**config.mk**
```make
export PLATFORM = asap7
export DESIGN_NAME = control_sequencer
export DESIGN_NICKNAME = d
export VERILOG_FILES = /design/src/rtl/control_sequencer.sv
export SDC_FILE = /design/constraint.sdc
export NUM_CORES = 1
export LEC_CHECK = 0
export BUFFER_PORTS_ARGS = -buffer_cell BUFx3_ASAP7_75t_R
export CAP_MARGIN = 25
export CORE_UTILIZATION = 50
export CORNER = TC
export CTS_CLUSTER_SIZE = 20
export DETAILED_ROUTE_END_ITERATION = 10
export GPL_TIMING_DRIVEN = 0
export PLACE_DENSITY = 0.83
export SKIP_CTS_REPAIR_TIMING = 1
export SYNTH_ARGS = -nofsm -noshare
export SYNTH_HDL_FRONTEND = slang
export SYNTH_SLANG_ARGS = --single-unit
export TNS_END_PERCENT = 5
```
**constraint.sdc**
```tcl
# times in ps, capacitances in fF
create_clock -name clock -period 365 [get_ports clock]
set_input_delay 18.25 -clock clock [delete_from_list [all_inputs] [get_ports clock]]
set_output_delay 18.25 -clock clock [all_outputs]
set_load 2 [all_outputs]
```
**src/rtl/control_sequencer.sv**
```systemverilog
// Multi-cycle control sequencer: opcode decode plus an FSM for blocking IN,
// counted DELAY, HALT/resume and interrupt entry/RETI. Optional macro: CU_DELAY_PRESCALE_EN.
module control_sequencer #(
    parameter int OPCODE_W = 6,
    parameter int DELAY_W  = 16,
    parameter int PRESCALE = 50000
) (
    input  logic                clock,
    input  logic                reset,
    input  logic [OPCODE_W-1:0] opcode,
    input  logic                flagJB,
    input  logic                interruption,
    input  logic                resume,
    input  logic                in_valid,
    input  logic [DELAY_W-1:0]  delay_val,
    output logic                flagDM,
    output logic                flagJR,
    output logic                flagLSR,
    output logic                flagRF,
    output logic                flagOUT,
    output logic                LED,
    output logic [1:0]          flagPC,
    output logic [1:0]          flagBQ,
    output logic [2:0]          flagMuxRF,
    output logic                in_ack,
    output logic                irq_take,
    output logic                reti,
    output logic                in_isr,
    output logic                illegal_op
);

    typedef enum logic [1:0] {S_RUN, S_IN_WAIT, S_DELAY, S_HALT} state_t;

    state_t             state, state_nx;
    logic [DELAY_W-1:0] cnt, cnt_nx;
    logic               isr_q, isr_nx;
    logic               tick;
    logic               irq_ok;

`ifdef CU_DELAY_PRESCALE_EN
    localparam int PW = (PRESCALE > 1) ? $clog2(PRESCALE) : 1;
    logic [PW-1:0] pre;

    // Held at zero outside DELAY so every DELAY entry starts a fresh period.
    always_ff @(posedge clock or posedge reset) begin
        if (reset)                          pre <= '0;
        else if (state != S_DELAY)          pre <= '0;
        else if (pre == PW'(PRESCALE - 1))  pre <= '0;
        else                                pre <= pre + PW'(1);
    end
    assign tick = (pre == PW'(PRESCALE - 1));
`else
    assign tick = 1'b1;
`endif

    always_ff @(posedge clock or posedge reset) begin
        if (reset) begin
            state <= S_RUN;
            cnt   <= '0;
            isr_q <= 1'b0;
        end else begin
            state <= state_nx;
            cnt   <= cnt_nx;
            isr_q <= isr_nx;
        end
    end

    assign irq_ok = interruption && !isr_q;
    assign in_isr = isr_q;

    always_comb begin
        state_nx   = state;
        cnt_nx     = cnt;
        isr_nx     = isr_q;
        flagDM     = 1'b0;
        flagJR     = 1'b0;
        flagLSR    = 1'b0;
        flagRF     = 1'b0;
        flagOUT    = 1'b0;
        LED        = 1'b0;
        flagPC     = 2'd0;
        flagBQ     = 2'd0;
        flagMuxRF  = 3'd0;
        in_ack     = 1'b0;
        irq_take   = 1'b0;
        reti       = 1'b0;
        illegal_op = 1'b0;
        if (!reset) begin
            unique case (state)
                S_RUN: begin
                    if (irq_ok) begin
                        irq_take = 1'b1;
                        flagPC   = 2'd3;
                        isr_nx   = 1'b1;
                    end else if (opcode > OPCODE_W'(15)) begin
                        illegal_op = 1'b1;
                    end else begin
                        flagPC = 2'd1;
                        case (opcode[3:0])
                            4'd0:  begin flagRF = 1'b1; flagMuxRF = 3'd1; end
                            4'd1:  begin flagRF = 1'b1; flagMuxRF = 3'd2; end
                            4'd2:  begin flagRF = 1'b1; flagMuxRF = 3'd4; end
                            4'd3:  begin flagRF = 1'b1; flagMuxRF = 3'd2; flagLSR = 1'b1; end
                            4'd4:  flagDM = 1'b1;
                            4'd5:  begin flagDM = 1'b1; flagLSR = 1'b1; end
                            4'd6:  begin flagBQ = 2'd1; flagPC = flagJB ? 2'd2 : 2'd1; end
                            4'd7:  begin flagBQ = 2'd2; flagPC = flagJB ? 2'd2 : 2'd1; end
                            4'd8:  flagPC = 2'd2;
                            4'd9:  begin flagJR = 1'b1; flagPC = 2'd2; end
                            4'd10: ;
                            4'd11: begin
                                flagOUT  = 1'b1;
                                flagPC   = 2'd0;
                                state_nx = S_HALT;
                            end
                            4'd12: begin
                                LED = 1'b1;
                                if (in_valid) begin
                                    flagRF    = 1'b1;
                                    flagMuxRF = 3'd3;
                                    flagOUT   = 1'b1;
                                    in_ack    = 1'b1;
                                end else begin
                                    flagPC   = 2'd0;
                                    state_nx = S_IN_WAIT;
                                end
                            end
                            4'd13: flagOUT = 1'b1;
                            4'd14: begin
                                if (delay_val <= DELAY_W'(1)) begin
                                    flagOUT = 1'b1;
                                end else begin
                                    flagPC   = 2'd0;
                                    cnt_nx   = delay_val - DELAY_W'(1);
                                    state_nx = S_DELAY;
                                end
                            end
                            default: begin
                                // RETI outside an ISR degrades to NOP
                                if (isr_q) begin
                                    reti   = 1'b1;
                                    flagPC = 2'd2;
                                    isr_nx = 1'b0;
                                end
                            end
                        endcase
                    end
                end
                S_IN_WAIT: begin
                    LED = 1'b1;
                    if (in_valid) begin
                        flagRF    = 1'b1;
                        flagMuxRF = 3'd3;
                        flagOUT   = 1'b1;
                        flagPC    = 2'd1;
                        in_ack    = 1'b1;
                        state_nx  = S_RUN;
                    end
                end
                S_DELAY: begin
                    flagOUT = 1'b1;
                    if (tick) begin
                        cnt_nx = cnt - DELAY_W'(1);
                        if (cnt == DELAY_W'(1)) begin
                            flagPC   = 2'd1;
                            state_nx = S_RUN;
                        end
                    end
                end
                default: begin
                    // HALT: a pending interrupt wins over resume
                    if (irq_ok) begin
                        irq_take = 1'b1;
                        flagPC   = 2'd3;
                        isr_nx   = 1'b1;
                        state_nx = S_RUN;
                    end else begin
                        flagOUT = 1'b1;
                        if (resume) begin
                            flagPC   = 2'd1;
                            state_nx = S_RUN;
                        end
                    end
                end
            endcase
        end
    end

endmodule

```
**asap7_excerpts/config.mk**
```make
# From asap7/config.mk (excerpt)
# The design's config.mk overrides what is set with ?=.
export DONT_USE_CELLS          = *x1p*_ASAP7* *xp*_ASAP7*
export DONT_USE_CELLS          += SDF* ICG*
export IO_PLACER_H             ?= M4
export IO_PLACER_V             ?= M5
export PLACE_DENSITY ?= 0.60
export MIN_ROUTING_LAYER       ?= M2
export MIN_CLK_ROUTING_LAYER   ?= M4
export MAX_ROUTING_LAYER       ?= M7
```
**asap7_excerpts/tech.lef**
```lef
# From asap7/lef/asap7_tech_1x_201209.lef (excerpt)
LAYER M2
  TYPE ROUTING ;
  DIRECTION HORIZONTAL ;
  WIDTH 0.018 ;
  PITCH 0.045 0.036 ;
END M2
LAYER M3
  TYPE ROUTING ;
  DIRECTION VERTICAL ;
  PITCH 0.036 ;
  WIDTH 0.018 ;
END M3
LAYER M4
  TYPE ROUTING ;
  DIRECTION HORIZONTAL ;
  PITCH 0.048 ;
  WIDTH 0.024 ;
END M4
LAYER M5
  TYPE ROUTING ;
  DIRECTION VERTICAL ;
  PITCH 0.048 ;
  WIDTH 0.024 ;
END M5
LAYER M6
  TYPE ROUTING ;
  DIRECTION HORIZONTAL ;
  PITCH 0.064 ;
  WIDTH 0.032 ;
END M6
LAYER M7
  TYPE ROUTING ;
  DIRECTION VERTICAL ;
  PITCH 0.064 ;
  WIDTH 0.032 ;
  TYPE ROUTING ;
  DIRECTION VERTICAL ;
END M7
# From asap7/lef/asap7sc7p5t_28_R_1x_220121a.lef (excerpt)
SITE asap7sc7p5t
  CLASS CORE ;
  SIZE 0.054 BY 0.270 ;
END asap7sc7p5t
```
**asap7_excerpts/setRC.tcl**
```tcl
# From asap7/setRC.tcl (excerpt)
# kohm/um and fF/um, for estimates until the routed wires are extracted.
set_layer_rc -layer M2 -resistance 4.62311E-02 -capacitance 1.84542E-01
set_layer_rc -layer M3 -resistance 3.63251E-02 -capacitance 1.53955E-01
set_layer_rc -layer M4 -resistance 2.03083E-02 -capacitance 1.89434E-01
set_layer_rc -layer M5 -resistance 1.93005E-02 -capacitance 1.71593E-01
set_layer_rc -layer M6 -resistance 1.18619E-02 -capacitance 1.76146E-01
set_layer_rc -layer M7 -resistance 1.25311E-02 -capacitance 1.47030E-01
set_wire_rc -signal -resistance 3.23151E-02 -capacitance 1.73323E-01
set_wire_rc -clock -resistance 5.13971E-02 -capacitance 1.44549E-01
```
**asap7_excerpts/cells.lib**
```liberty
/* An excerpt, not the whole library; the values are those that the flow read. It holds, for a
   selection of cell families, the type with the most instances after synthesis of the first run. It
   also covers part of the worst setup path after layout of the first run. Some of that path's arcs
   have their delay table, with only the index points near the path's slews and loads. Where several
   tables fit an arc's edges, the slowest sets its delay; tables that set no delay on this path are
   left out. All files have the units and conditions of the first. Everything else is left out. */
/* asap7/lib/NLDM/asap7sc7p5t_AO_RVT_TT_nldm_211120.lib.gz */
library (asap7sc7p5t_AO_RVT_TT_nldm_211120) {
  delay_model : table_lookup;
  capacitive_load_unit (1,ff);
  leakage_power_unit : "1pW";
  time_unit : "1ps";
  voltage_unit : "1V";
  nom_temperature : 25;
  nom_voltage : 0.7;
  operating_conditions (PVT_0P7V_25C) {
    process : 1;
    temperature : 25;
    voltage : 0.7;
  }
  lu_table_template (delay_template_7x7_x1) {
    variable_1 : input_net_transition;
    variable_2 : total_output_net_capacitance;
  }
  cell (AO21x1_ASAP7_75t_R) {
    area : 0.08748;
    leakage_power () {
      value : 121.333;
    }
    pin (Y) {
      direction : output;
      function : "(A1 * A2) + (B)";
    }
    pin (A1) {
      direction : input;
      capacitance : 0.556025;
    }
    pin (A2) {
      direction : input;
      capacitance : 0.57002;
    }
    pin (B) {
      direction : input;
      capacitance : 0.570737;
    }
  }
  cell (AO32x1_ASAP7_75t_R) {
    area : 0.11664;
    pin (Y) {
      direction : output;
      function : "(A1 * A2 * A3) + (B1 * B2)";
      timing () {
        related_pin : "B1";
        timing_sense : positive_unate;
        timing_type : combinational;
        when : "(A1 * A2 * !A3 * B2)";
        cell_rise (delay_template_7x7_x1) {
          index_1 ("10, 20, 40");
          index_2 ("0.72, 1.44");
          values ( \
            "24.3975, 28.3548", \
            "27.4928, 31.416", \
            "33.0769, 37.0781" \
          );
        }
      }
    }
    pin (A1) {
      direction : input;
      capacitance : 0.502399;
    }
    pin (A2) {
      direction : input;
      capacitance : 0.416872;
    }
    pin (A3) {
      direction : input;
      capacitance : 0.465327;
    }
    pin (B1) {
      direction : input;
      capacitance : 0.443051;
    }
    pin (B2) {
      direction : input;
      capacitance : 0.401133;
    }
  }
}
/* asap7/lib/NLDM/asap7sc7p5t_INVBUF_RVT_TT_nldm_220122.lib.gz */
library (asap7sc7p5t_INVBUF_RVT_TT_nldm_211120) {
  lu_table_template (delay_template_7x7_x1) {
    variable_1 : input_net_transition;
    variable_2 : total_output_net_capacitance;
  }
  cell (BUFx3_ASAP7_75t_R) {
    area : 0.08748;
    pin (Y) {
      direction : output;
      function : "A";
      timing () {
        related_pin : "A";
        timing_sense : positive_unate;
        timing_type : combinational;
        cell_rise (delay_template_7x7_x1) {
          index_1 ("5, 10, 20");
          index_2 ("1.44, 2.88, 5.76, 11.52");
          values ( \
            "15.3359, 17.743, 21.9643, 29.8402", \
            "17.108, 19.5031, 23.7218, 31.6066", \
            "20.3993, 22.7706, 26.961, 34.7612" \
          );
        }
      }
    }
    pin (A) {
      direction : input;
      capacitance : 0.62959;
    }
  }
  cell (INVx1_ASAP7_75t_R) {
    area : 0.04374;
    leakage_power () {
      value : 51.1588;
    }
    pin (Y) {
      direction : output;
      function : "!A";
    }
    pin (A) {
      direction : input;
      capacitance : 0.619928;
    }
  }
}
/* asap7/lib/NLDM/asap7sc7p5t_SEQ_RVT_TT_nldm_220123.lib */
library (asap7sc7p5t_SEQ_RVT_TT_nldm_220123) {
  cell (DFFASRHQNx1_ASAP7_75t_R) {
    area : 0.37908;
    leakage_power () {
      value : 288.555;
    }
    pin (QN) {
      direction : output;
      function : "IQN";
    }
    pin (CLK) {
      direction : input;
      capacitance : 0.462899;
    }
    pin (D) {
      direction : input;
      capacitance : 0.561679;
    }
    pin (RESETN) {
      direction : input;
      capacitance : 0.73979;
    }
    pin (SETN) {
      direction : input;
      capacitance : 1.07945;
    }
    ff (IQN,IQNN) {
      clear : "!SETN";
      clocked_on : "CLK";
      next_state : "!D";
      preset : "!RESETN";
    }
  }
}
/* asap7/lib/NLDM/asap7sc7p5t_SIMPLE_RVT_TT_nldm_211120.lib.gz */
library (asap7sc7p5t_SIMPLE_RVT_TT_nldm_211120) {
  lu_table_template (delay_template_7x7_x1) {
    variable_1 : input_net_transition;
    variable_2 : total_output_net_capacitance;
  }
  cell (AND2x2_ASAP7_75t_R) {
    area : 0.08748;
    leakage_power () {
      value : 149.786;
    }
    pin (Y) {
      direction : output;
      function : "(A * B)";
    }
    pin (A) {
      direction : input;
      capacitance : 0.483326;
    }
    pin (B) {
      direction : input;
      capacitance : 0.526322;
    }
  }
  cell (NAND2x1_ASAP7_75t_R) {
    area : 0.08748;
    pin (Y) {
      direction : output;
      function : "(!A) + (!B)";
      timing () {
        related_pin : "B";
        timing_sense : negative_unate;
        timing_type : combinational;
        cell_fall (delay_template_7x7_x1) {
          index_1 ("20, 40");
          index_2 ("1.44, 2.88, 5.76");
          values ( \
            "13.1088, 17.7457, 25.9856", \
            "16.8992, 23.1671, 32.7547" \
          );
        }
      }
    }
    pin (A) {
      direction : input;
      capacitance : 0.990183;
    }
    pin (B) {
      direction : input;
      capacitance : 0.990331;
    }
  }
  cell (NOR2x2_ASAP7_75t_R) {
    area : 0.1458;
    pin (Y) {
      direction : output;
      function : "(!A * !B)";
      timing () {
        related_pin : "B";
        timing_sense : negative_unate;
        timing_type : combinational;
        cell_rise (delay_template_7x7_x1) {
          index_1 ("10, 20, 40");
          index_2 ("5.76, 11.52");
          values ( \
            "18.6496, 29.9308", \
            "21.7877, 33.1574", \
            "27.949, 39.6375" \
          );
        }
      }
    }
    pin (A) {
      direction : input;
      capacitance : 1.93079;
    }
    pin (B) {
      direction : input;
      capacitance : 2.05083;
    }
  }
}
```
Word level (Yosys, flattened, before mapping)
Cells that the tools add are included.
{ "totals": {"wordCells": 151, "out_inout_bits": 18, "register_bits": 19, "inputBits": 28} }
{ "op_classes": {"n_bitwise": 2, "eq_ne": 28, "magnitude_cmp": 2, "mux": 94, "reduce_logical": 20, "n_addsub": 2} }
{ "ops": {"columns": ["operator", "count"], "rows": [
  ["$mux W16", 4],
  ["$mux W1", 53],
  ["$mux W2", 19],
  ["$pmux W16 S2", 1],
  ["$sub A16 B1 Y16 const B", 2],
  ["$eq A4 B4 Y1 const B", 7],
  ["$pmux W2 S3", 3],
  ["$eq A16 B1 Y1 const B", 1],
  ["$eq A4 B3 Y1 const B", 4],
  ["$le A16 B1 Y1 const B", 1],
  ["$reduce_or A15 Y1", 1],
  ["$reduce_or A2 Y1", 7],
  ["$ne A2 B2 Y1 const B", 6],
  ["$pmux W2 S6", 1],
  ["$pmux W3 S4", 1],
  ["$pmux W1 S2", 5],
  ["$mux W3", 3],
  ["$reduce_and A9 Y1", 1],
  ["$eq A4 B2 Y1 const B", 2],
  ["$reduce_or A8 Y1", 1],
  ["$gt A6 B4 Y1 const B", 1],
  ["$ne A3 B3 Y1 const B", 2],
  ["$pmux W1 S3", 2],
  ["$pmux W3 S2", 1],
  ["other kinds (16)", 19]
]} }

Longest topological paths before layout
Gate-level depths: netlist of the first run.
{ "depth": {"depth_word": 7, "depth_mapped": 8, "mapped_depth_nobuf": 5} }

Worst setup path after synthesis of the first run
Ideal clock, no wire load.
{ "synth_path": {"kind": "register to output", "start": "register state[1]", "end": "output port flagMuxRF[0]", "stages_incl_launch_ff": 8, "t_arrival_ps": 263.0, "t_required_ps": 346.8, "slack_ps": 83.8, "path_buffers": 2, "path_cell_list": "DFFASRHQNx1 -> BUFx3 -> NAND2x1 -> OR4x1 -> NOR2x1 -> AO32x1 -> BUFx2 -> OA21x2"} }
{ "synth_via": {"elab_chain_len": 3, "elab_cells_between_ends": 4, "cone_classes": "eq/ne (1); mux (2); reduce/logical (1)"} }
{ "synth_rtl": {"columns": ["item", "line_no", "text"], "rows": [
  ["start, declared", "34", "state_t state, state_nx;"],
  ["start signal, assigned", "62", "state <= state_nx;"],
  ["$eq A2 B1 Y1 / $logic_not A2 Y1 (equally long branches)", "89", "unique case (state)"],
  ["$pmux W3 S2 *", "89", null],
  ["$mux W3 *", "88", "if (!reset) begin"],
  ["end, declared", "24", "output logic [2:0] flagMuxRF,"]
]} }
Every way passes the cells marked *; elsewhere a longest branch is shown, timed or not.

Final worst setup path of the first run
Same ends and word-level chain as after synthesis.

The excerpt's cells in the synthesized netlist of the first run
{ "synth_cells_by_type": {"columns": ["cell", "count", "area_um2"], "rows": [
  ["INVx1", 23, 1.006],
  ["DFFASRHQNx1", 19, 7.203],
  ["AND2x2", 19, 1.662],
  ["AO21x1", 19, 1.662],
  ["NAND2x1", 10, 0.875],
  ["AO32x1", 4, 0.467],
  ["BUFx3", 1, 0.087],
  ["types not in the excerpt (29)", 155, 17.029],
  ["all cells", 250, 29.991]
]} }

Cell delays on the worst setup path of the routed design of the first run
Extracted parasitics: loads include the wires, and delays are computed at the effective capacitance, not at the whole load.
{ "layout_path_start": {"kind": "register to output", "launch_clock_arrival_ps": 45.5} }
{ "layout_arcs": {"columns": ["cell", "arc", "edge_in_out", "wire_delay_in_ps", "input_transition_ps", "load_fF", "cell_delay_ps"], "rows": [
  ["DFFASRHQNx1", "CLK to QN", "rise to rise", 0.0, 31.8, 0.64, 59.1],
  ["BUFx3", "A to Y", "rise to rise", 0.0, 17.8, 6.39, 26.5],
  ["NAND2x1", "B to Y", "rise to fall", 1.3, 24.3, 4.60, 23.9],
  ["OR4x1", "A to Y", "fall to fall", 0.2, 34.8, 4.03, 54.0],
  ["NOR2x2", "B to Y", "fall to rise", 0.3, 37.9, 6.13, 27.6],
  ["AO32x1", "B1 to Y", "rise to rise", 0.4, 37.2, 0.57, 31.5],
  ["BUFx2", "A to Y", "rise to rise", 0.0, 15.2, 2.07, 22.0],
  ["OA21x2", "B to Y", "rise to rise", 0.1, 13.5, 0.80, 22.1],
  ["BUFx3", "A to Y", "rise to rise", 0.1, 9.4, 2.18, 18.0]
]} }
{ "layout_capture": {"t_arrival_ps": 332.7, "t_required_ps": 346.8, "slack_ps": 14.1} }

==> results of run 1 <==
per-layer routing:
metal	up-vias	part of all wire (%)	track usage, %
M7	-	0	0
M6	0	0	0
M5	0	4.9	3.39
M4	35	11	1.14
M3	198	47	16.1
M2	1419	37	20.1
M1	1031	-	-
final cells by class:
class / count / share of cell area, %
Multi-Input combinational cell: 190 / 55.0
Timing Repair Buffer: 44 / 10.5
Sequential cell: 19 / 19.7
Buffer: 17 / 4.54
Clock buffer: 4 / 0.796
Inverter: 23 / 2.75
Tie cell: 19 / 2.27
Tap cell: 56 / 4.46
cell families (layout without fill, tap and decap cells):
kind of cell | count (synthesis) | count (layout) | share of synthesized area, %
simple gates | 102 | 102 | 32.1
compound gates | 79 | 79 | 30.0
buf+inv | 40 | 88 | 8.90
flops | 19 | 19 | 24.0
xor+xnor | 9 | 9 | 4.81
other cells | 1 | 19 | 0.146
flip-flops by register name, summed over array words and instances (netlist names):
| signal | count |
|---|---|
| cnt | 16 |
| in_isr | 1 |
| state | 2 |
report_power, final:
| part | leakage (nW) | internal, mW | total, mW | switching (mW) |
|---|---|---|---|---|
| Clock | 0.273 | 0.0112 | 0.0303 | 0.0190 |
| Sequential | 3.49 | 0.109 | 0.143 | 0.0344 |
| Combinational | 27.8 | 0.168 | 0.367 | 0.198 |
stage by stage:
stage	instance area, µm²	setup WS, ps
floorplan	30.8	83.8
global placement	36.2	36.8
detailed placement	36.2	32.5
CTS	36.5	-0.825
global route	36.6	1.63
finish	36.6	14.1
synth_stat cells (all sizes together):
master and number:
INV 23, AO21 20, AND2 19, DFFASRHQN 19
AND3 17, BUF 17, OAI21 16, OR3 15
AND4 13, OA21 11, NAND2 10, NOR2 10
OA211 8, OR4 7, XOR2 6, AO32 5
AND5 4, AOI21 4, OAI22 4, AO221 3
AOI211 3, AOI22 3, XNOR2 3, NAND3 2
OR2 2, OR5 2, AO22 1, AO33 1
NOR3 1, TIEHI 1
worst paths after layout:
check,end,slack [ps],depth (start not counted)
min in group asynchronous,cnt[11],19,2
max in group asynchronous,state[0],311,2
max reg2reg,cnt[13],52,7
min reg2reg,cnt[12],57,1
min,cnt[0],1,3
max,flagMuxRF[0],14,8
critical path, delay by kind of cell, from the launching register on:
family / cells / cell delay [ps]
buffers and inverters: 3 / 67
DFF: 1 / 59
AOI/OAI and AO/OA: 2 / 54
and+or+nand+nor: 3 / 105
==> out/results.ini, run 1 <==
[detailed_routing]
dr_wl_m4_um = 71
number_of_detailed_routing_iterations_run_before_antenna_repair = 3
average_wire_per_standard_cell_um = 1.76
route.vias.total = 2683
initialDrtViolationCount = 43
drt_wl_total_um = 655
route.layer.m2.wl_um = 243
ant_nets = 0
detail_route.drc_violations = 0
detail_route.vias_per_cell = 7.21
wl_m3_um = 307

[place]
place_congestion = 0.568
post-dp-hpwl_um = 517
place_inst = 367
port_buffers = 43

[floorplan]
die_area_um2 = 94.9
die_height_um = 9.74
die_w_um = 9.74
row_count = 28
area_of_the_core_um2 = 58.0
num_io_pins = 46
floorplan.initialDensity_pct = 51.7

[setup_path]
timing.critical_path.from = state[1]
top_fanout_value_on_the_critical_path = 9
worst-endpoint-required_ps = 347
cp_slowest_cell = DFFASRHQNx1_ASAP7_75t_R
worstPathArrival_ps = 333
crit_type = reg -> out
worstSetupEndpointType = output pin
crit_chain = BUFx3 -> NAND2x1 -> OR4x1 -> NOR2x2 -> AO32x1 -> BUFx2 -> OA21x2 -> BUFx3
worstSetupStartpointType = register
regToRegStartpoint = state[1]
critical_path.most_common_cell = BUFx3_ASAP7_75t_R
max_stage_delay_ps = 59

[finish]
layout_common_cells = 45 x BUFx3_ASAP7_75t_R, 23 x INVx1_ASAP7_75t_R
area.growth.synth_to_final_pct = 22.1
layout.cells.most_common = BUFx3_ASAP7_75t_R
area.sequential_um2 = 7.20
multi_input_area_um2 = 20.1
nFillCells = 323
antenna_cells_inserted = 0
finalNonFillerCells = 372
share_of_post_route_cells_with_drive_strength_above_1_pct = 37.7
num-nets-final = 345
final_core_util_pct = 63.2

[timing]
fin_tns_setup_ps = 0
highest_achievable_clock_rate_mhz = 2850
rsz0062_at_grt = false
slew_viol_final = 0
clock-skew-final_ps = 4.31
hold-worst-slack_ps = 1.45
final_hold_viol_count = 0
post-route-period-util_pct = 96.1
max_slew.worst_pin.slew_ps = 197
final-setup-viol-count = 0
max-slew-margin-rel_pct = 38.6
period_needed_ps = 351

[global_routing]
global_route_wire_length_before_repair_mm = 1.07
grt_max_degree = 25
number_of_global_route_vias_before_repair = 2411
globalRouteTotalUtil_pct = 8.39
globalRoute.totalOverflow = 0

[yosys]
synth.cell_area_um2 = 30.0
syn-instance-count = 250
synth.distinct_cells = 36
synth_area_per_cell_um2 = 0.120
synth_sequential_area_ratio_pct = 24.0
postSynthRegisterBits = 19
ys_warn_count = 1
area_contributors_post_synth = DFFASRHQNx1_ASAP7_75t_R 24%, OAI21x1_ASAP7_75t_R 6.2%, AND2x2_ASAP7_75t_R 5.5%
netlist.area_leader.share_pct = 24.0
yosysTopAreaCell = DFFASRHQNx1_ASAP7_75t_R

[run_status]
run_status = finished clean

[clock_network]
tritoncts = built
root_buffer_cell = BUFx2_ASAP7_75t_R
tritoncts_num_sinks = 19
worst_setup_hold_path_clk_slew_ps = 34
clock_tree.buffer_depth = 2
clock_network_latency_to_the_later_pin_of_the_worst_skew_pair_ps = 46
htree_levels = 1
cts_buffers = 3

[power]
total_power_uw = 540
p_leak_nw = 31.6
vdd_drop_max_mv = 3.89
power.density_cell_area_mw_per_mm2 = 14800

[hold_path]
hold_path.class = in -> reg
hold_start = delay_val[0]

[job]
max-cap-violations = 0

Note: power is estimated with default switching activity, not from simulation.
==> inputs of run 2 (changes only) <==
--- a/config.mk
+++ b/config.mk
@@ -13,6 +13,7 @@
 export DETAILED_ROUTE_END_ITERATION = 10
 export GPL_TIMING_DRIVEN = 0
 export PLACE_DENSITY = 0.83
+export RECOVER_POWER = 50
 export SKIP_CTS_REPAIR_TIMING = 1
 export SYNTH_ARGS = -nofsm -noshare
 export SYNTH_HDL_FRONTEND = slang
==> out/results.ini, run 2 (same netlist as run 1, synthesis figures left out) <==
[clock_network]
tritoncts_num_sinks = 19  ; unchanged
clock_network_latency_to_the_later_pin_of_the_worst_skew_pair_ps = 46  ; about the same
clock_tree.buffer_depth = 2  ; unchanged
worst_setup_hold_path_clk_slew_ps = 34  ; about the same
tritoncts = built  ; unchanged
root_buffer_cell = BUFx2_ASAP7_75t_R  ; unchanged
htree_levels = 1  ; unchanged
cts_buffers = 3  ; unchanged

[finish]
final_core_util_pct = 62.9  ; was 63.2%
share_of_post_route_cells_with_drive_strength_above_1_pct = 37.7  ; unchanged
antenna_cells_inserted = 0  ; unchanged
layout.cells.most_common = BUFx3_ASAP7_75t_R  ; unchanged
area.growth.synth_to_final_pct = 21.6  ; was 22.1%
layout.cell_area.non_filler_um2 = 36.5  ; was 36.6 µm²
finalNonFillerCells = 372  ; unchanged
num-nets-final = 345  ; unchanged
largest_register = cnt  ; unchanged
largest_register_ffs = 16  ; unchanged
layout_common_cells = 41 x BUFx3_ASAP7_75t_R, 23 x INVx1_ASAP7_75t_R, 21 x BUFx2_ASAP7_75t_R  ; was 45 x BUFx3_ASAP7_75t_R, 23 x INVx1_ASAP7_75t_R

[floorplan]
area_of_the_core_um2 = 58.0  ; unchanged
row_count = 28  ; unchanged
die_w_um = 9.74  ; unchanged
floorplan.initialDensity_pct = 51.7  ; unchanged
die_area_um2 = 94.9  ; unchanged
die_height_um = 9.74  ; unchanged
num_io_pins = 46  ; unchanged

[timing]
hold-worst-slack_ps = 1.45  ; about the same
slew_viol_final = 0  ; unchanged
max-slew-margin-rel_pct = 38.8  ; was 38.6%
final_hold_viol_count = 0  ; unchanged
max_slew.worst_pin.slew_ps = 196  ; was 197 ps
final-setup-viol-count = 0  ; unchanged
finalWorstSetupSlack_ps = 14.1  ; about the same
post-route-period-util_pct = 96.1  ; about the same
rsz0062_at_grt = false  ; unchanged
highest_achievable_clock_rate_mhz = 2850  ; about the same
period_needed_ps = 351  ; about the same
clock-skew-final_ps = 4.27  ; was 4.31 ps

[setup_path]
worstSetupStartpointType = register  ; unchanged
worstPathArrival_ps = 333  ; about the same
crit_type = reg -> out  ; unchanged
worst_r2r_endpoint = cnt[6]  ; was cnt[13]
worstSetupEndpointType = output pin  ; unchanged
worst-endpoint-required_ps = 347  ; about the same
rr_worst_depth = 8  ; was 7
top_fanout_value_on_the_critical_path = 9  ; unchanged
regToRegStartpoint = state[1]  ; unchanged
r2r_setup_slk_ps = 51  ; was 52 ps

[detailed_routing]
average_wire_per_standard_cell_um = 1.77  ; was 1.76 µm
detail_route.vias_per_cell = 7.24  ; was 7.21
number_of_detailed_routing_iterations_run_before_antenna_repair = 3  ; unchanged
ant_nets = 0  ; unchanged
detail_route.drc_violations = 0  ; unchanged
route.layer.m2.wl_um = 241  ; was 243 µm
wl_m3_um = 308  ; was 307 µm
routed.top_layer = M5  ; unchanged
drt_wl_total_um = 657  ; was 655 µm
route.vias.total = 2694  ; was 2683
initialDrtViolationCount = 43  ; unchanged
dr_wl_m4_um = 75  ; was 71 µm

[global_routing]
globalRoute.totalOverflow = 0  ; unchanged
globalRouteTotalUtil_pct = 8.39  ; unchanged
global_route_wire_length_before_repair_mm = 1.07  ; unchanged
number_of_global_route_vias_before_repair = 2411  ; unchanged
grt_max_degree = 25  ; unchanged

[place]
port_buffers = 43  ; unchanged
place_inst = 367  ; unchanged
preCtsSetupSlack_ps = 32.5  ; unchanged
place_congestion = 0.568  ; unchanged
post-dp-hpwl_um = 517  ; unchanged
placed_area_um2 = 36.2  ; unchanged

[power]
power.density_cell_area_mw_per_mm2 = 14700  ; was 14800 mW/mm²
vdd_drop_max_mv = 3.87  ; was 3.89 mV
p_leak_nw = 31.2  ; was 31.6 nW

[job]
max-cap-violations = 0  ; unchanged

[hold_path]
hold_path.class = in -> reg  ; unchanged
holdPathStages = 3  ; unchanged
hold_start = delay_val[0]  ; unchanged
holdPathEnd = cnt[0]  ; unchanged

[run_status]
run_status = finished clean  ; unchanged

==> run 2: worst max-delay path, stage by stage (launching register included) <==
cell	delay [ps]
DFFASRHQNx1_ASAP7_75t_R	59
BUFx3_ASAP7_75t_R	27
NAND2x1_ASAP7_75t_R	24
OR4x1_ASAP7_75t_R	54
NOR2x2_ASAP7_75t_R	27
AO32x1_ASAP7_75t_R	31
BUFx2_ASAP7_75t_R	22
OA21x2_ASAP7_75t_R	22
BUFx3_ASAP7_75t_R	18
==> run 2: how the worst max path moves through the flow <==
stage | from | cells after the start | slack (ps) | endpoint
floorplan | state[1] | 7 | 84 | flagMuxRF[0]
global placement | reset | 8 | 37 | cnt[0]
detailed placement | reset | 8 | 33 | cnt[0]
CTS | state[1] | 8 | -0.8 | flagMuxRF[0]
global route | state[1] | 8 | 2 | flagMuxRF[0]
finish | state[1] | 8 | 14 | flagMuxRF[0]
==> run 2: power breakdown <==
group | switching (mW) | leakage, nW | internal, mW
logic | 0.198 | 27.5 | 0.164
registers | 0.0344 | 3.49 | 0.109
clock network | 0.0191 | 0.273 | 0.0112
==> run 2: layout make-up <==
cell class / count / area, µm²
inverter: 23 / 1.01
fill: 328 / 21.5
tie: 19 / 0.831
buffer: 17 / 1.59
multi-input combinational: 190 / 20.1
sequential: 19 / 7.20
tap: 56 / 1.63
clock buffer: 4 / 0.292
timing repair buffer: 44 / 3.79
==> run 2: layer usage <==
layer  up-vias  global-route usage [%]
M7           -                       0
M1        1031                       -
M4          37                    1.14
M3         217                    16.1
M2        1409                    20.1
M5           0                    3.39
M6           0                       0
==> run 2: metrics by stage <==
step	setup TNS (ps)	total power [mW]
6_report	0	0.536
5_1_grt	0	0.555
4_1_cts	-1.48	0.538
3_5_place_dp	0	0.508
3_3_place_gp	0	0.505
2_1_floorplan	0	0.453
==> inputs of run 3 (changes only) <==
--- a/config.mk
+++ b/config.mk
@@ -5,14 +5,15 @@
 export SDC_FILE = /design/constraint.sdc
 export NUM_CORES = 1
 export LEC_CHECK = 0
-export BUFFER_PORTS_ARGS = -buffer_cell BUFx3_ASAP7_75t_R
-export CAP_MARGIN = 25
-export CORE_UTILIZATION = 50
+export CELL_PAD_IN_SITES_DETAIL_PLACEMENT = 1
+export CELL_PAD_IN_SITES_GLOBAL_PLACEMENT = 1
+export CORE_UTILIZATION = 49
 export CORNER = TC
 export CTS_CLUSTER_SIZE = 20
 export DETAILED_ROUTE_END_ITERATION = 10
+export DONT_BUFFER_PORTS = 1
 export GPL_TIMING_DRIVEN = 0
-export PLACE_DENSITY = 0.83
+export PLACE_DENSITY = 0.91
 export RECOVER_POWER = 50
 export SKIP_CTS_REPAIR_TIMING = 1
 export SYNTH_ARGS = -nofsm -noshare
==> out/results.ini, run 3 (same netlist as run 1, synthesis figures left out) <==
[setup_path]
worst_r2r_endpoint = cnt[0]  ; was cnt[6]
worst-endpoint-required_ps = 347  ; about the same
worstPathArrival_ps = 334  ; was 333 ps
cp_slowest_cell = DFFASRHQNx1_ASAP7_75t_R  ; unchanged
crit_chain = BUFx3 -> NAND2x1 -> OR4x1 -> NOR2x2 -> AO32x1 -> BUFx2 -> OA21x2  ; was BUFx3 -> NAND2x1 -> OR4x1 -> NOR2x2 -> AO32x1 -> BUFx2 -> OA21x2 -> BUFx3
top_fanout_value_on_the_critical_path = 9  ; unchanged
max_stage_delay_ps = 60  ; was 59 ps
critical_path.top_delay_family = simple AND/OR/NAND/NOR gates  ; unchanged
rr_worst_depth = 9  ; was 8
crit_type = reg -> out  ; unchanged
worstSetupEndpointType = output pin  ; unchanged
worstSetupStartpointType = register  ; unchanged
r2r_setup_slk_ps = 35  ; was 51 ps
timing.critical_path.buf_inv = 2  ; was 3
critical_path_depth = 7  ; was 8
regToRegStartpoint = state[1]  ; unchanged

[clock_network]
htree_levels = 1  ; unchanged
tritoncts_num_sinks = 19  ; unchanged
clock_tree.buffer_depth = 2  ; unchanged
tritoncts = built  ; unchanged
worst_setup_hold_path_clk_slew_ps = 38  ; was 34 ps
clock_network_latency_to_the_later_pin_of_the_worst_skew_pair_ps = 48  ; was 46 ps
root_buffer_cell = BUFx2_ASAP7_75t_R  ; unchanged
cts_buffers = 3  ; unchanged

[power]
p_leak_nw = 26.4  ; was 31.2 nW
netSwitchingFraction_pct = 46.7  ; was 46.9%
power.sequential.fraction_pct = 26.7  ; about the same
power.density_cell_area_mw_per_mm2 = 15900  ; was 14700 mW/mm²
total_power_uw = 537  ; was 536 µW
p_comb_share_pct = 65.6  ; was 67.6%
vdd_drop_max_mv = 3.89  ; was 3.87 mV
power.clock.fraction_pct = 7.6  ; was 5.7%
cellInternalPower_uw = 286  ; was 284 µW
net_sw_power_uw = 251  ; was 252 µW

[detailed_routing]
number_of_detailed_routing_iterations_run_before_antenna_repair = 3  ; unchanged
initialDrtViolationCount = 57  ; was 43
route.vias.total = 2678  ; was 2694
ant_nets = 0  ; unchanged
detail_route.drc_violations = 0  ; unchanged
detail_route.vias_per_cell = 7.83  ; was 7.24
average_wire_per_standard_cell_um = 2.12  ; was 1.77 µm
drt_wl_total_um = 725  ; was 657 µm

[floorplan]
num_io_pins = 46  ; unchanged
area_of_the_core_um2 = 58.8  ; was 58.0 µm²
floorplan.initialDensity_pct = 51.0  ; was 51.7%
die_area_um2 = 96.5  ; was 94.9 µm²
die_height_um = 9.82  ; was 9.74 µm
die_w_um = 9.82  ; was 9.74 µm
row_count = 28  ; unchanged

[job]
max-cap-violations = 0  ; unchanged

[timing]
hold-worst-slack_ps = -1.32  ; was 1.45 ps
final-setup-viol-count = 0  ; unchanged
slew_viol_final = 0  ; unchanged
fin_tns_setup_ps = 0  ; unchanged
period_needed_ps = 352  ; was 351 ps
highest_achievable_clock_rate_mhz = 2840  ; was 2850 MHz
rsz0062_at_grt = false  ; unchanged
final_hold_viol_count = 12  ; was 0
clock-skew-final_ps = 4.73  ; was 4.27 ps
max_slew.worst_pin.slew_ps = 199  ; was 196 ps
post-route-period-util_pct = 96.4  ; was 96.1%
max-slew-margin-rel_pct = 37.9  ; was 38.8%

[global_routing]
grt_max_degree = 25  ; unchanged
globalRoute.totalOverflow = 0  ; unchanged
number_of_global_route_vias_before_repair = 2437  ; was 2411
global_route_wire_length_before_repair_mm = 1.13  ; was 1.07 mm
globalRouteTotalUtil_pct = 8.84  ; was 8.39%

[finish]
num-nets-final = 315  ; was 345
area.sequential_um2 = 7.20  ; unchanged
antenna_cells_inserted = 0  ; unchanged
largest_register = cnt  ; unchanged
layout_common_cells = 30 x BUFx2_ASAP7_75t_R, 23 x INVx1_ASAP7_75t_R  ; was 41 x BUFx3_ASAP7_75t_R, 23 x INVx1_ASAP7_75t_R, 21 x BUFx2_ASAP7_75t_R
multi_input_area_um2 = 20.1  ; unchanged
area.growth.synth_to_final_pct = 12.8  ; was 21.6%
nFillCells = 446  ; was 328
layout.cell_area.non_filler_um2 = 33.8  ; was 36.5 µm²
largest_register_ffs = 16  ; unchanged
layout.cells.most_common = BUFx2_ASAP7_75t_R  ; was BUFx3_ASAP7_75t_R
share_of_post_route_cells_with_drive_strength_above_1_pct = 31.1  ; was 37.7%

[run_status]
violations_in_the_final_reports = hold timing
run_status = complete, but fails checks  ; was finished clean

[place]
place_congestion = 0.544  ; was 0.568
placed_area_um2 = 32.4  ; was 36.2 µm²
port_buffers = 0  ; was 43
post-dp-hpwl_um = 553  ; was 517 µm

[hold_path]
hold_path.class = in -> async  ; was in -> reg

## run 3: cell types whose count changed in the layout (fill, tap and decap cells not counted), sizes merged
cell	change
BUF	-30
## run 3: how the worst max path moves through the flow
stage	from	end	slack, ps
global placement	reset	cnt[0]	50
detailed placement	reset	cnt[0]	50
finish	state[1]	flagMuxRF[1]	13
floorplan	state[1]	flagMuxRF[0]	84
global route	state[1]	flagMuxRF[0]	4
CTS	state[1]	flagMuxRF[1]	4
## run 3: stage by stage
step / setup WS (ps) / std cells / utilization (%)
2_1_floorplan: 83.8 / 268 / -
3_3_place_gp: 50.4 / 324 / 55.1
3_5_place_dp: 49.6 / 324 / 55.1
4_1_cts: 3.87 / 328 / 55.9
5_1_grt: 3.89 / 342 / 57.6
6_report: 13.3 / 342 / 57.6
## run 3: layout make-up
| type | instances | share of cell area (%) |
|---|---|---|
| Clock buffer | 4 | 1.25 |
| Inverter | 23 | 2.97 |
| Buffer | 17 | 4.70 |
| Sequential cell | 19 | 21.3 |
| Tie cell | 19 | 2.46 |
| Multi-Input combinational cell | 190 | 59.5 |
| Tap cell | 56 | 4.83 |
| Timing Repair Buffer | 14 | 3.02 |
## run 3: power groups by stage
stage	Clock [mW]	Sequential, mW	Combinational, mW
finish	0.0410	0.143	0.353
global route	0.0426	0.145	0.366
CTS	0.0413	0.143	0.349
detailed placement	0	0.145	0.348
global placement	0	0.144	0.344
floorplan	0	0.140	0.313
## run 3: layer usage
metal	GRT usage, %	routed length (µm)	vias up
M4	3.20	79	41
M7	0	0	-
M1	-	-	971
M5	2.52	34	0
M6	0	0	0
M2	19.3	261	1469
M3	17.8	349	197
